==> src/rtl/usart_baud_gen.sv <==
// usart_baud_gen
//   Tick generator for a USART, entirely in the CPUClk domain.
//   Async mode : fractional-N prescaler drives RxTick (OVS x baud); every
//                OVS-th RxTick also raises TxTick (baud).
//   Sync master: the prescaler toggles SClk; ticks mark launch/sample edges.
//   Sync slave : ExClk is synchronised, edge-detected and mapped to ticks.
//
// Ports
//   CPUClk  in   system clock (rising edge)
//   Reset   in   asynchronous active-high reset
//   Enable  in   1 = run, 0 = hold counters / suppress ticks
//   Load    in   strobe: latch Mode/ClkSrc/ClkPol/DivInt/DivFrac, restart
//   Mode    in   0 = async, 1 = sync
//   ClkSrc  in   sync only: 0 = internal (master), 1 = ExClk (slave)
//   ClkPol  in   sync SClk idle level and edge mapping
//   DivInt  in   integer divisor, 0 halts the prescaler
//   DivFrac in   fractional divisor, in units of 1/2^FRAC_W
//   ExClk   in   external serial clock (asynchronous)
//   RxTick  out  sample tick
//   TxTick  out  launch tick
//   SClk    out  serial clock
module usart_baud_gen #(
  parameter int DIV_W       = 16,
  parameter int FRAC_W      = 4,
  parameter int OVS         = 16,
  parameter int SYNC_STAGES = 2
) (
  input  logic              CPUClk,
  input  logic              Reset,
  input  logic              Enable,
  input  logic              Load,
  input  logic              Mode,
  input  logic              ClkSrc,
  input  logic              ClkPol,
  input  logic [DIV_W-1:0]  DivInt,
  input  logic [FRAC_W-1:0] DivFrac,
  input  logic              ExClk,
  output logic              RxTick,
  output logic              TxTick,
  output logic              SClk
);

  localparam int OVS_W = $clog2(OVS);
  localparam logic [DIV_W:0] ONE_P = (DIV_W+1)'(1);

  // Latched configuration
  logic              mode_q, mode_d;
  logic              src_q, src_d;
  logic              pol_q, pol_d;
  logic [DIV_W-1:0]  div_int_q, div_int_d;
  logic [FRAC_W-1:0] div_frac_q, div_frac_d;

  // Prescaler / fractional accumulator / oversampling counter
  logic [DIV_W-1:0]  cnt_q, cnt_d;
  logic [FRAC_W-1:0] acc_q, acc_d;
  logic              carry_q, carry_d;
  logic [OVS_W-1:0]  ovs_q, ovs_d;

  // Master SClk, ExClk synchroniser and edge-detect register
  logic                   sclk_q, sclk_d;
  logic [SYNC_STAGES-1:0] sync_q, sync_d;
  logic                   edge_q, edge_d;

  logic rx_q, rx_d;
  logic tx_q, tx_d;

  logic              slave;
  logic              presc_run;
  logic              expire;
  logic [DIV_W:0]    period;
  logic [FRAC_W:0]   frac_sum;
  logic              sync_lvl;
  logic              slave_edge;
  logic              sclk_new;

  assign slave      = mode_q & src_q;
  // Current period stretches by one cycle when the previous accumulate carried.
  assign period     = {1'b0, div_int_q} + {{DIV_W{1'b0}}, carry_q};
  assign presc_run  = Enable && (div_int_q != '0) && !slave;
  assign expire     = presc_run && ({1'b0, cnt_q} == (period - ONE_P));
  assign frac_sum   = {1'b0, acc_q} + {1'b0, div_frac_q};
  assign sync_lvl   = sync_q[SYNC_STAGES-1];
  assign slave_edge = sync_lvl ^ edge_q;
  assign sclk_new   = ~sclk_q;

  always_comb begin
    mode_d     = mode_q;
    src_d      = src_q;
    pol_d      = pol_q;
    div_int_d  = div_int_q;
    div_frac_d = div_frac_q;
    cnt_d      = cnt_q;
    acc_d      = acc_q;
    carry_d    = carry_q;
    ovs_d      = ovs_q;
    sclk_d     = sclk_q;
    rx_d       = 1'b0;
    tx_d       = 1'b0;
    // The synchroniser free-runs regardless of Load/Enable.
    sync_d     = {sync_q[SYNC_STAGES-2:0], ExClk};
    edge_d     = sync_lvl;

    if (Load) begin
      // Load takes priority over any expiry or slave edge this cycle.
      mode_d     = Mode;
      src_d      = ClkSrc;
      pol_d      = ClkPol;
      div_int_d  = DivInt;
      div_frac_d = DivFrac;
      cnt_d      = '0;
      acc_d      = '0;
      carry_d    = 1'b0;
      ovs_d      = '0;
      sclk_d     = Mode ? ClkPol : 1'b0;
    end else begin
      if (expire) begin
        cnt_d   = '0;
        acc_d   = frac_sum[FRAC_W-1:0];
        carry_d = frac_sum[FRAC_W];
        if (!mode_q) begin
          rx_d = 1'b1;
          if (ovs_q == OVS_W'(OVS-1)) begin
            tx_d  = 1'b1;
            ovs_d = '0;
          end else begin
            ovs_d = ovs_q + OVS_W'(1);
          end
        end else begin
          // Leaving the idle level is the sample edge, returning is launch.
          sclk_d = sclk_new;
          if (sclk_new != pol_q) rx_d = 1'b1;
          else                   tx_d = 1'b1;
        end
      end else if (presc_run) begin
        cnt_d = cnt_q + DIV_W'(1);
      end

      if (mode_q && !src_q && !Enable) sclk_d = pol_q;

      if (slave && Enable && slave_edge) begin
        if (sync_lvl != pol_q) rx_d = 1'b1;
        else                   tx_d = 1'b1;
      end
    end
  end

  always_ff @(posedge CPUClk or posedge Reset) begin
    if (Reset) begin
      mode_q     <= 1'b0;
      src_q      <= 1'b0;
      pol_q      <= 1'b0;
      div_int_q  <= '0;
      div_frac_q <= '0;
      cnt_q      <= '0;
      acc_q      <= '0;
      carry_q    <= 1'b0;
      ovs_q      <= '0;
      sclk_q     <= 1'b0;
      sync_q     <= '0;
      edge_q     <= 1'b0;
      rx_q       <= 1'b0;
      tx_q       <= 1'b0;
    end else begin
      mode_q     <= mode_d;
      src_q      <= src_d;
      pol_q      <= pol_d;
      div_int_q  <= div_int_d;
      div_frac_q <= div_frac_d;
      cnt_q      <= cnt_d;
      acc_q      <= acc_d;
      carry_q    <= carry_d;
      ovs_q      <= ovs_d;
      sclk_q     <= sclk_d;
      sync_q     <= sync_d;
      edge_q     <= edge_d;
      rx_q       <= rx_d;
      tx_q       <= tx_d;
    end
  end

  assign RxTick = rx_q;
  assign TxTick = tx_q;
  assign SClk   = mode_q ? (src_q ? sync_lvl : sclk_q) : 1'b0;

endmodule

==> config.mk <==
export PLATFORM = ihp-sg13g2
export DESIGN_NAME = usart_baud_gen
export DESIGN_NICKNAME = d
export VERILOG_FILES = /design/src/rtl/usart_baud_gen.sv
export SDC_FILE = /design/constraint.sdc
export NUM_CORES = 1
export LEC_CHECK = 0
export BUFFER_PORTS_ARGS = -buffer_cell sg13g2_buf_2
export CAP_MARGIN = 25
export CORE_MARGIN = 18
export CORE_UTILIZATION = 25
export DETAILED_ROUTE_END_ITERATION = 10
export GPL_ROUTABILITY_DRIVEN = 0
export GPL_TIMING_DRIVEN = 0
export SYNTH_ARGS = -nofsm -noshare
export SYNTH_HDL_FRONTEND = slang
export SYNTH_SLANG_ARGS = --single-unit
export TNS_END_PERCENT = 10
==> constraint.sdc <==
create_clock -name CPUClk -period 2.3 [get_ports CPUClk]
set_clock_uncertainty 0.1 [all_clocks]
set_input_delay 0.575 -clock CPUClk [delete_from_list [all_inputs] [get_ports CPUClk]]
set_output_delay 0.575 -clock CPUClk [all_outputs]
set_load 0.005 [all_outputs]
Yosys cells after proc, flatten, opt, wreduce, memory -nomap -nowiden
Index checks and enable logic that the tools add are counted.
Storage, ports and cells
  register bits after elaboration: 54
  output and inout bits: 3
Operators by class
  $add $sub $neg: 5
  eq/ne operators: 5
  muxes and demuxes: 31
  bitwise gates (word level): 3
  reduce and logical (&&, ||, !) cells: 17
Operator list (number)
  $mux W16: 3
  $mux W4: 6
  $mux W1: 22
  $add A16 B1 Y17: 1
  $eq A16 B17 Y1: 1
  $sub A17 B1 Y17 const B: 1
  $add A16 B1 Y16 const B: 1
  $reduce_bool A16 Y1: 1
  $reduce_bool A3 Y1: 3
  $logic_and A1 B1 Y1: 7
  $add A4 B4 Y5: 1
  $add A4 B1 Y4 const B: 1
  $eq A4 B4 Y1 const B: 1
  $reduce_and A2 Y1: 2
  $logic_not A1 Y1: 3
  $ne A1 B1 Y1: 2
  $ne A2 B2 Y1 const B: 1
  $reduce_bool A2 Y1: 1
  $and A1 B1 Y1: 1
  $not A1 Y1: 1
  $xor A1 B1 Y1: 1

Longest topological paths before layout
Gate-level depths: netlist (run 1).
  depth in word-level cells: 8
  depth in mapped cells: 10
  gate-level depth less buffers: 8

Worst setup path before layout (run 1)
Ideal clock, no wire load.
  path kind: register -> register
  start point: register div_int_q[2]
  end point: register cnt_q[6]
  setup time: 126 ps
  arrival time: 1722 ps
  required time: 2074 ps
  path slack: 352 ps
  stages on the path, launching flop included: 11
  path buffers: 2
  period minus slack after synthesis: 1948 ps
  cell sequence: dfrbpq_1 -> or4_1 -> buf_4 -> nor3_2 -> a21oi_1 -> or4_1 -> nor4_2 -> nand2_2 -> buf_4 -> a22oi_1 -> a21oi_1
Between the ends
  word-level cells in the longest chain between the ends: 6
RTL lines
  start, declared: line 50  | logic [DIV_W-1:0] div_int_q, div_int_d;
  start signal, assigned: line 167  | div_int_q <= div_int_d;
  $add A16 B1 Y17 / $reduce_bool A16 Y1 (equally long branches): line 78, 79
  $sub A17 B1 Y17 / $logic_and A1 B1 Y1 (equally long branches): line 80, 79
  $eq A16 B17 Y1 / $logic_and A1 B1 Y1 (equally long branches): line 80, 79
  $logic_and A1 B1 Y1: line 80  | assign expire = presc_run && ({1'b0, cnt_q} == (period - ONE_P));
  $mux W16: line 116  | if (expire) begin
  $mux W16: line 103  | if (Load) begin
  end signal, assigned: line 169  | cnt_q <= cnt_d;
  end, declared: line 54  | logic [DIV_W-1:0] cnt_q, cnt_d;
Parallel ways exist; a longest one is shown, timed or not.
A chain may end at the register's enable or synchronous reset.

Final worst setup path (run 1)
  start point: register div_int_q[0]
  end point: register cnt_q[6]
Same word-level chain as after synthesis.

==> results.ini, run 1 <==
[pwr]
p_total_uw=2080
p_per_area_mw_per_mm2=322
p_leak_uw=1.01
ir_drop_mv=7.06

[cts]
cts_root_buffer=buf_8
clock_sinks=54
htreeDepth=3
hold_buffers=0
cts_buffers=9
clk_latency_ps=180
cts_tree=built
path_clk_slew_ps=30
cts_buffer_depth=2

[detailed_routing]
drtAntennaViolNets=0
vias=2732
dr.first_iter.drc_count=198
drc=0
detail_route.first_pass.iterations=4
via_per_inst=6.57
routed_wl_um=12100
wl_per_cell_um=29.1

[floorplanning]
taps=0
start_util_pct=25.6
dieHeight_um=187
fp.dieW_um=187
core_mm2=0.0221
io_pins=31
num_rows=39
die-area_mm2=0.0348

[timing]
finalMaxSlewViolations=0
drv_fanout=0
worstMarginPinSlew_ps=326
finalHoldViolations=0
fmax_mhz=444
setup_viol=0
relSlewSlack_pct=87.0
min_period_over_period_pct=97.9
final.setup.tns_ps=0
finalCriticalPeriod_ps=2250

[hold_path]
whs_path_depth=0
hold_end=sync_q[1]$_DFF_PP0_
hold_class=reg -> reg
min_from=sync_q[0]$_DFF_PP0_

[global_route]
grt_pass1_vias=2795
antenna_found_initial=0
overflow=0
gr-usage-all-layers_pct=4.74
grt_pass1_wl_um=18500
grt_max_degree=9

[layout]
n_antenna_cell=0
num-nets-final=444
drive_gt1_share_pct=14.2
seqCellArea_mm2=0.00265
multi_input_area_mm2=0.00285
nFillCells=1489
area_growth_pct=13.7

[setup_path]
critPathArrivalTime_ps=2210
startpoint_type=flip-flop
reg2reg_from=div_int_q[0]$_DFFE_PP0P_
r2r_cells=12
rrSetupSlack_ps=50
crit_type=reg -> reg
cp_max_fo=8
required_ps=2260
r2r-end=cnt_q[6]$_DFFE_PP0P_
worstSetupEndpointType=flip-flop

[synth]
synth_common_cells=54 x dfrbpq_1, 26 x nand2_1, 25 x nor2_1, 24 x nand3_1, 24 x o21ai_1
synth_top_area_share_pct=46.7
ys.flop_type=dfrbpq_1
synth_warnings=1
syn_avg_cell_area_um2=16.4
synth_cell_types=31
syn-cell-area_mm2=0.00567
synth_area_leaders=dfrbpq_1 47%, mux2_1 6.7%, xor2_1 4.6%
synth_seq_cells=54
synth.most_common_cell=dfrbpq_1
syn_inst=346
syn-num-nets=374
ys_seq_area_share_pct=46.7
yosysTopAreaCell=dfrbpq_1

[place]
port_buffers=29
post-dp-hpwl_um=9200

[run_status]
status=finished clean

[flow_run]
drv_cap=0

where the power goes:
group	switching, uW	internal [uW]
Sequential	40.7	1320
Combinational	100	90.1
Clock	238	291
Total	379	1700
flip-flops by register name, indices dropped and copies added (netlist names), 2 cells and up:
| signal | cells |
|---|---|
| acc_q | 4 |
| cnt_q | 16 |
| div_frac_q | 4 |
| div_int_q | 16 |
| ovs_q | 4 |
| sync_q | 2 |
cell type report:
cell class | instances | area share, %
plain buffers | 13 | 1.94
clock buffers | 9 | 3.29
clock inverters | 2 | 0.169
inverters | 17 | 1.44
multi-input cells | 261 | 44.2
flip-flops and latches | 54 | 41.1
repair buffers | 60 | 7.83
metrics by stage:
step	utilization (%)	hold WS [ps]	setup WS [ps]	instances	cell area, um2
final	29.1	93.3	47.4	416	6440
after floorplan	-	83.6	352	346	5670
after global placement	26.8	86.4	-193	375	5930
after global routing	29.1	103	-56.0	416	6440
after detailed placement	27.5	84.2	-290	398	6100
after CTS	28.8	93.4	4.00	413	6380
per-layer routing:
| layer | GRT usage, % | vias up | routed length [um] |
|---|---|---|---|
| Metal5 | 0 | - | 0 |
| Metal3 | 7.99 | 76 | 5550 |
| Metal4 | 0.0644 | 0 | 433 |
| Metal2 | 11.3 | 1254 | 6130 |
| Metal1 | - | 1402 | - |
cell families (layout without fill, tap and decap cells):
| logic type | Yosys count | in the layout | synth area share [%] |
|---|---|---|---|
| mux | 21 | 21 | 6.72 |
| xor+xnor | 31 | 31 | 7.94 |
| simple gates | 151 | 151 | 24.4 |
| flops | 54 | 54 | 46.7 |
| compound gates | 58 | 58 | 10.3 |
| buf+inv | 31 | 101 | 3.97 |
critical path: stages, from the launching register on:
cell and delay, ps:
dfrbpq_1 250, or3_2 270, nor3_2 220, a21oi_1 140, or4_1 210, nor4_2 200, buf_2 150, nand2_2 60
buf_2 130, buf_4 100, buf_2 120, a22oi_1 100, a21oi_1 70
what timing repair did:
action / CTS / global route
setup buffers: 4 / 4
resized for setup: 5 / 11
pin swaps: 2 / 4
setup endpoints to repair: 13 / 16
worst max-delay path by stage:
| stage | start | to | slack [ps] | cells after the start |
|---|---|---|---|---|
| after CTS | div_int_q[2]$_DFFE_PP0P_ | RxTick$_DFF_PP0_ | 4 | 13 |
| final | div_int_q[0]$_DFFE_PP0P_ | cnt_q[6]$_DFFE_PP0P_ | 50 | 12 |
| after detailed placement | Enable | RxTick$_DFF_PP0_ | -290 | 11 |
| after global placement | Enable | cnt_q[6]$_DFFE_PP0P_ | -190 | 9 |
| after floorplan | div_int_q[2]$_DFFE_PP0P_ | cnt_q[6]$_DFFE_PP0P_ | 350 | 10 |
| after global routing | div_int_q[0]$_DFFE_PP0P_ | RxTick$_DFF_PP0_ | -60 | 11 |
cells in the final DEF (no fill, tap or decap), types with 6 or more instances in the layout:
master,n
a21oi_1,18
o21ai_1,24
nand3_1,24
buf_8,10
nand4_1,6
nor4_1,8
nor3_1,21
nand2_1,26
a21o_1,6
buf_2,34
xor2_1,18
nand2b_1,7
dfrbpq_1,53
xnor2_1,13
mux2_1,21
inv_1,19
nor2_1,24
buf_1,35
Note: power is estimated with default switching activity, not from simulation.
==> run 2: changes to the inputs <==
--- a/config.mk
+++ b/config.mk
@@ -7,11 +7,14 @@
 export LEC_CHECK = 0
 export BUFFER_PORTS_ARGS = -buffer_cell sg13g2_buf_2
 export CAP_MARGIN = 25
+export CORE_ASPECT_RATIO = 0.8
 export CORE_MARGIN = 18
 export CORE_UTILIZATION = 25
 export DETAILED_ROUTE_END_ITERATION = 10
 export GPL_ROUTABILITY_DRIVEN = 0
 export GPL_TIMING_DRIVEN = 0
+export MAX_ROUTING_LAYER = Metal4
+export SKIP_CTS_REPAIR_TIMING = 1
 export SYNTH_ARGS = -nofsm -noshare
 export SYNTH_HDL_FRONTEND = slang
 export SYNTH_SLANG_ARGS = --single-unit
==> run 2 against run 1 <==
- clock-buffer cell count unchanged
- sequential share of layout area down 0.18 points
- first-iteration DRC count is 37% lower
- register-to-register slack better by 80 ps
- clock power down 4%
- non-clock buffer count grew 8
- core utilization increased by 0.086 points
- worst hold slack worse by 0.80 ps
- maximum frequency up 3.7%
- global-route usage rose by 2.0 points
- sequential power is essentially flat
- largest power group unchanged
==> results.ini, run 2 (synthesis results as in run 1) <==
[run_status]
status=finished clean

[floorplanning]
fp.dieW_um=204  ; +9.5%
dieHeight_um=171  ; -8.5%
num_rows=35  ; -10%
core_mm2=0.0222  ; +0.35%
taps=0  ; unchanged
start_util_pct=25.5  ; -0.090 points
die-area_mm2=0.0349  ; +0.19%
io_pins=31  ; unchanged

[setup_path]
r2r-end=RxTick$_DFF_PP0_
worstSetupEndpoint=RxTick$_DFF_PP0_
crit_start=div_int_q[3]$_DFFE_PP0P_
r2r_cells=13  ; +1
rrSetupSlack_ps=130  ; +80 ps
cp_max_fo=8  ; unchanged
required_ps=2240  ; -20 ps
reg2reg_from=div_int_q[3]$_DFFE_PP0P_
crit_type=reg -> reg
startpoint_type=flip-flop
critPathArrivalTime_ps=2110  ; -100 ps
worstSetupEndpointType=flip-flop

[cts]
cts_buffers=9  ; unchanged
cts_tree=built
clk_latency_ps=180  ; about the same
cts_root_buffer=buf_8
path_clk_slew_ps=30  ; about the same
htreeDepth=3  ; unchanged
cts_buffer_depth=2  ; unchanged
clock_sinks=54  ; unchanged

[layout]
reg_top3=cnt_q x16, div_int_q x16
drive_gt1_share_pct=13.4  ; -0.74 points
nFillCells=1495  ; +0.40%
instances_no_fill=424  ; +1.9%
final_cell_mix=50 x dfrbpq_1, 43 x buf_1, 31 x buf_2
final_common_cell=dfrbpq_1
n_antenna_cell=0  ; unchanged
num-nets-final=452  ; +1.8%
area_growth_pct=14.4

[detailed_routing]
routed_wl_um=12300  ; +1.6%
wl_metal3_um=6260  ; +13%
vias=2756  ; +0.88%
wl_per_cell_um=29.0  ; -0.36%
dr.first_iter.drc_count=125  ; -37%
drc=0  ; unchanged
detail_route.first_pass.iterations=4  ; unchanged
wl_metal2_um=5550  ; -9.4%
via_per_inst=6.50  ; -1.0%
metal4WireLength_um=493  ; +14%
drtAntennaViolNets=0  ; unchanged

[timing]
drv_fanout=0  ; unchanged
worstMarginPinSlew_ps=319  ; -6.57 ps
finalMaxSlewViolations=0  ; unchanged
finalCriticalPeriod_ps=2170  ; -79.9 ps
finalHoldViolations=0  ; unchanged
setup_viol=0  ; unchanged
fmax_mhz=460  ; +3.7%
relSlewSlack_pct=87.3  ; +0.26 points
fin_ws_ps=127  ; +79.9 ps
min_period_over_period_pct=94.5  ; -3.5 points

[pwr]
p_leak_uw=1.01  ; +0.30%
p_int_uw=1700  ; about the same
ir_drop_mv=3.03  ; -57%
p_per_area_mw_per_mm2=317  ; -1.5%
p_sw_uw=360  ; -4.8%
combPwrFrac_pct=9.3  ; about the same
seq_power_share_pct=65.9  ; +0.6 points
swShare_pct=17.5  ; -0.74 points
clkPwrFrac_pct=24.8  ; -0.7 points

[place]
port_buffers=29  ; unchanged
dp_cells=399  ; +0.25%
pre_cts_slack_ps=-305  ; -15.2 ps
post-dp-hpwl_um=9630  ; +4.7%

[hold_path]
hold_class=reg -> reg

[global_route]
overflow=0  ; unchanged
grt_pass1_wl_um=18700  ; +0.74%
gr-usage-all-layers_pct=6.74  ; +2.0 points
grt_pass1_vias=2812  ; +0.61%
antenna_found_initial=0  ; unchanged
grt_max_degree=9  ; unchanged

[flow_run]
drv_cap=0  ; unchanged

==> run 2: worst min-delay path by stage <==
stage / end / startpoint / slack (ps) / depth (start not counted)
floorplan: sync_q[1]$_DFF_PP0_ / sync_q[0]$_DFF_PP0_ / 80 / 0
global placement: sync_q[1]$_DFF_PP0_ / sync_q[0]$_DFF_PP0_ / 90 / 0
detailed placement: sync_q[1]$_DFF_PP0_ / sync_q[0]$_DFF_PP0_ / 90 / 0
CTS: sync_q[1]$_DFF_PP0_ / sync_q[0]$_DFF_PP0_ / 90 / 0
global route: sync_q[1]$_DFF_PP0_ / sync_q[0]$_DFF_PP0_ / 100 / 0
finish: sync_q[1]$_DFF_PP0_ / sync_q[0]$_DFF_PP0_ / 90 / 0
==> run 2: worst max-delay path: stages, from the launching register on <==
cell and delay (ps):
dfrbpq_2 210, or4_1 210, buf_4 110, nor3_2 190
a21o_1 170, nand4_1 140, nor4_2 140, buf_2 130
buf_4 130, and2_2 140, buf_8 80, buf_4 100
a21oi_1 70, nor3_1 110
==> run 2: power groups by stage <==
stage | logic, uW | registers, uW | clock network [uW]
global route | 211 | 1360 | 563
finish | 191 | 1360 | 511
CTS | 187 | 1350 | 527
global placement | 169 | 1370 | 0
floorplan | 124 | 1350 | 0
detailed placement | 185 | 1370 | 0
==> run 2: routing by layer <==
| layer | up-vias | part of all wire [%] | GRT usage, % |
|---|---|---|---|
| Metal5 | - | 0 | - |
| Metal2 | 1239 | 45 | 10.7 |
| Metal4 | 0 | 4.0 | 0.0915 |
| Metal3 | 96 | 51 | 8.76 |
| Metal1 | 1421 | - | - |
==> run 2: final cells by class <==
cell class,instances,area (um2),share of cell area [%]
buffer,13,125,1.93
clock buffer,9,212,3.27
clock inverter,2,10.9,0.168
inverter,17,92.5,1.43
multi-input combinational,261,2810,43.4
sequential,54,2650,40.9
timing repair buffer,68,579,8.93
==> run 2: per-stage QoR <==
step	hold WS, ps	utilization (%)	power (uW)	TNS, ps	cell area, um2
6_report	92.5	29.2	2060	0	6480
5_1_grt	103	29.2	2140	-9.58	6480
4_1_cts	94.1	28.5	2070	-2990	6330
3_5_place_dp	85.5	27.5	1550	-3430	6110
3_3_place_gp	86.4	26.7	1540	-1980	5930
2_1_floorplan	83.6	-	1480	0	5670
==> run 3: changes to the inputs <==
--- a/config.mk
+++ b/config.mk
@@ -14,6 +14,7 @@
 export GPL_ROUTABILITY_DRIVEN = 0
 export GPL_TIMING_DRIVEN = 0
 export MAX_ROUTING_LAYER = Metal4
+export RECOVER_POWER = 25
 export SKIP_CTS_REPAIR_TIMING = 1
 export SYNTH_ARGS = -nofsm -noshare
 export SYNTH_HDL_FRONTEND = slang
==> run 3 against run 2 <==
- via count decreased by 0.11%
- register-to-register slack about the same
- maximum frequency decreased by 0.17%
- combinational power about the same
- clock-buffer cell count unchanged
- highest routed layer unchanged
==> results.ini, run 3 (synthesis results as in run 1) <==
[cts]
path_clk_slew_ps=30  ; about the same
htreeDepth=3  ; unchanged
clk_latency_ps=180  ; about the same
cts_tree=built
cts_root_buffer=buf_8
cts_buffers=9  ; unchanged
clock_sinks=54  ; unchanged
cts_buffer_depth=2  ; unchanged

[place]
port_buffers=29  ; unchanged
dpl-instance-area_mm2=0.00611  ; unchanged
post-dp-hpwl_um=9630  ; unchanged

[flow_run]
drv_cap=0  ; unchanged

[timing]
fmax_mhz=459  ; -0.17%
relSlewSlack_pct=87.4  ; +0.13 points
finalCriticalPeriod_ps=2180  ; +3.68 ps
min_period_over_period_pct=94.6  ; +0.16 points
drv_fanout=0  ; unchanged
finalMaxSlewViolations=0  ; unchanged
setup_viol=0  ; unchanged
worstMarginPinSlew_ps=316  ; -3.30 ps
finalHoldViolations=0  ; unchanged
final.setup.tns_ps=0  ; unchanged

[layout]
num-nets-final=452  ; unchanged
utilization_pct=29.2  ; about the same
drive_gt1_share_pct=13.0  ; -0.47 points
final_cell_mix=50 x dfrbpq_1, 45 x buf_1, 29 x buf_2
final_area_mm2=0.00648  ; about the same
nFillCells=1495  ; unchanged
n_antenna_cell=0  ; unchanged
reg_top3=cnt_q x16, div_int_q x16
area_growth_pct=14.3  ; about the same
final_common_cell=dfrbpq_1

[setup_path]
startpoint_type=flip-flop
reg2reg_from=div_int_q[3]$_DFFE_PP0P_
crit_start=div_int_q[3]$_DFFE_PP0P_
worstSetupEndpointType=flip-flop
required_ps=2240  ; about the same
critPathArrivalTime_ps=2110  ; about the same
crit_type=reg -> reg
cp_max_fo=8  ; unchanged
r2r_cells=13  ; unchanged

[global_route]
grt_pass1_vias=2812  ; unchanged
grt_pass1_wl_um=18700  ; unchanged
gr-usage-all-layers_pct=6.74  ; unchanged
antenna_found_initial=0  ; unchanged
overflow=0  ; unchanged
grt_max_degree=9  ; unchanged

[pwr]
combPwrFrac_pct=9.2  ; about the same
swShare_pct=17.4  ; -0.050 points
clkPwrFrac_pct=24.8  ; about the same
p_sw_uw=359  ; -0.37%
p_per_area_mw_per_mm2=317  ; about the same
ir_drop_mv=3.04  ; +0.27%
seq_power_share_pct=66.0  ; about the same
p_int_uw=1700  ; about the same
p_leak_uw=1.01  ; about the same

[floorplanning]
core_mm2=0.0222  ; unchanged
taps=0  ; unchanged
start_util_pct=25.5  ; unchanged
num_rows=35  ; unchanged
dieHeight_um=171  ; unchanged
io_pins=31  ; unchanged
die-area_mm2=0.0349  ; unchanged
fp.dieW_um=204  ; unchanged

[hold_path]
whs_path_depth=0  ; unchanged
min_from=sync_q[0]$_DFF_PP0_
hold_class=reg -> reg

[detailed_routing]
wl_per_cell_um=29.0  ; -0.15%
detail_route.first_pass.iterations=4  ; unchanged
vias=2753  ; -0.11%
routed_wl_um=12300  ; -0.15%
drc=0  ; unchanged
via_per_inst=6.49  ; -0.11%
dr.first_iter.drc_count=119  ; -4.8%
drtAntennaViolNets=0  ; unchanged

[run_status]
status=finished clean

## run 3: changes by cell type in the layout (fill, tap and decap cells not counted)
cell   change
buf_2      -2
buf_1      +2
## run 3: worst max-delay path: stages (launching register included)
cell      delay [ps]
dfrbpq_2         210
or4_1            210
buf_4            100
nor3_2           190
a21o_1           170
nand4_1          140
nor4_2           140
buf_2            130
buf_4            130
and2_2           140
buf_8             80
buf_4            100
a21oi_1           70
nor3_1           110
## run 3: worst paths after layout
check	end	slack, ps
worst max-delay path	RxTick$_DFF_PP0_	120
worst min-delay path	sync_q[1]$_DFF_PP0_	90
worst max register to register	RxTick$_DFF_PP0_	120
worst min register to register	sync_q[1]$_DFF_PP0_	90
max in group asynchronous	cnt_q[1]$_DFFE_PP0P_	1100
min in group asynchronous	div_int_q[7]$_DFFE_PP0P_	890
## run 3: metal layers
| layer | vias up | GRT usage (%) | part of all wire [%] | wire (um) |
|---|---|---|---|---|
| Metal3 | 99 | 8.76 | 51 | 6250 |
| Metal5 | - | - | 0 | 0 |
| Metal1 | 1423 | - | - | - |
| Metal4 | 0 | 0.0915 | 4.6 | 567 |
| Metal2 | 1231 | 10.7 | 44 | 5470 |
## run 3: cell type report
type / count / area [um2] / area share, %
Clock buffer: 9 / 212 / 3.28
Inverter: 17 / 92.5 / 1.43
Clock inverter: 2 / 10.9 / 0.168
Multi-Input combinational cell: 261 / 2810 / 43.4
Sequential cell: 54 / 2650 / 40.9
Buffer: 13 / 125 / 1.93
Timing Repair Buffer: 68 / 575 / 8.87
## run 3: power by group through the flow
stage / registers [uW] / clock network [uW] / logic (uW)
floorplan: 1350 / 0 / 124
global placement: 1370 / 0 / 169
detailed placement: 1370 / 0 / 185
CTS: 1350 / 527 / 187
global route: 1360 / 563 / 211
finish: 1360 / 510 / 190
## run 3: through the flow
stage	setup WS (ps)	total power [uW]	std cells	hold slack, ps
floorplan	352	1480	346	83.6
global placement	-203	1540	375	86.4
detailed placement	-305	1550	399	85.5
CTS	-279	2070	410	94.1
global route	-9.58	2140	424	103
finish	124	2060	424	92.5
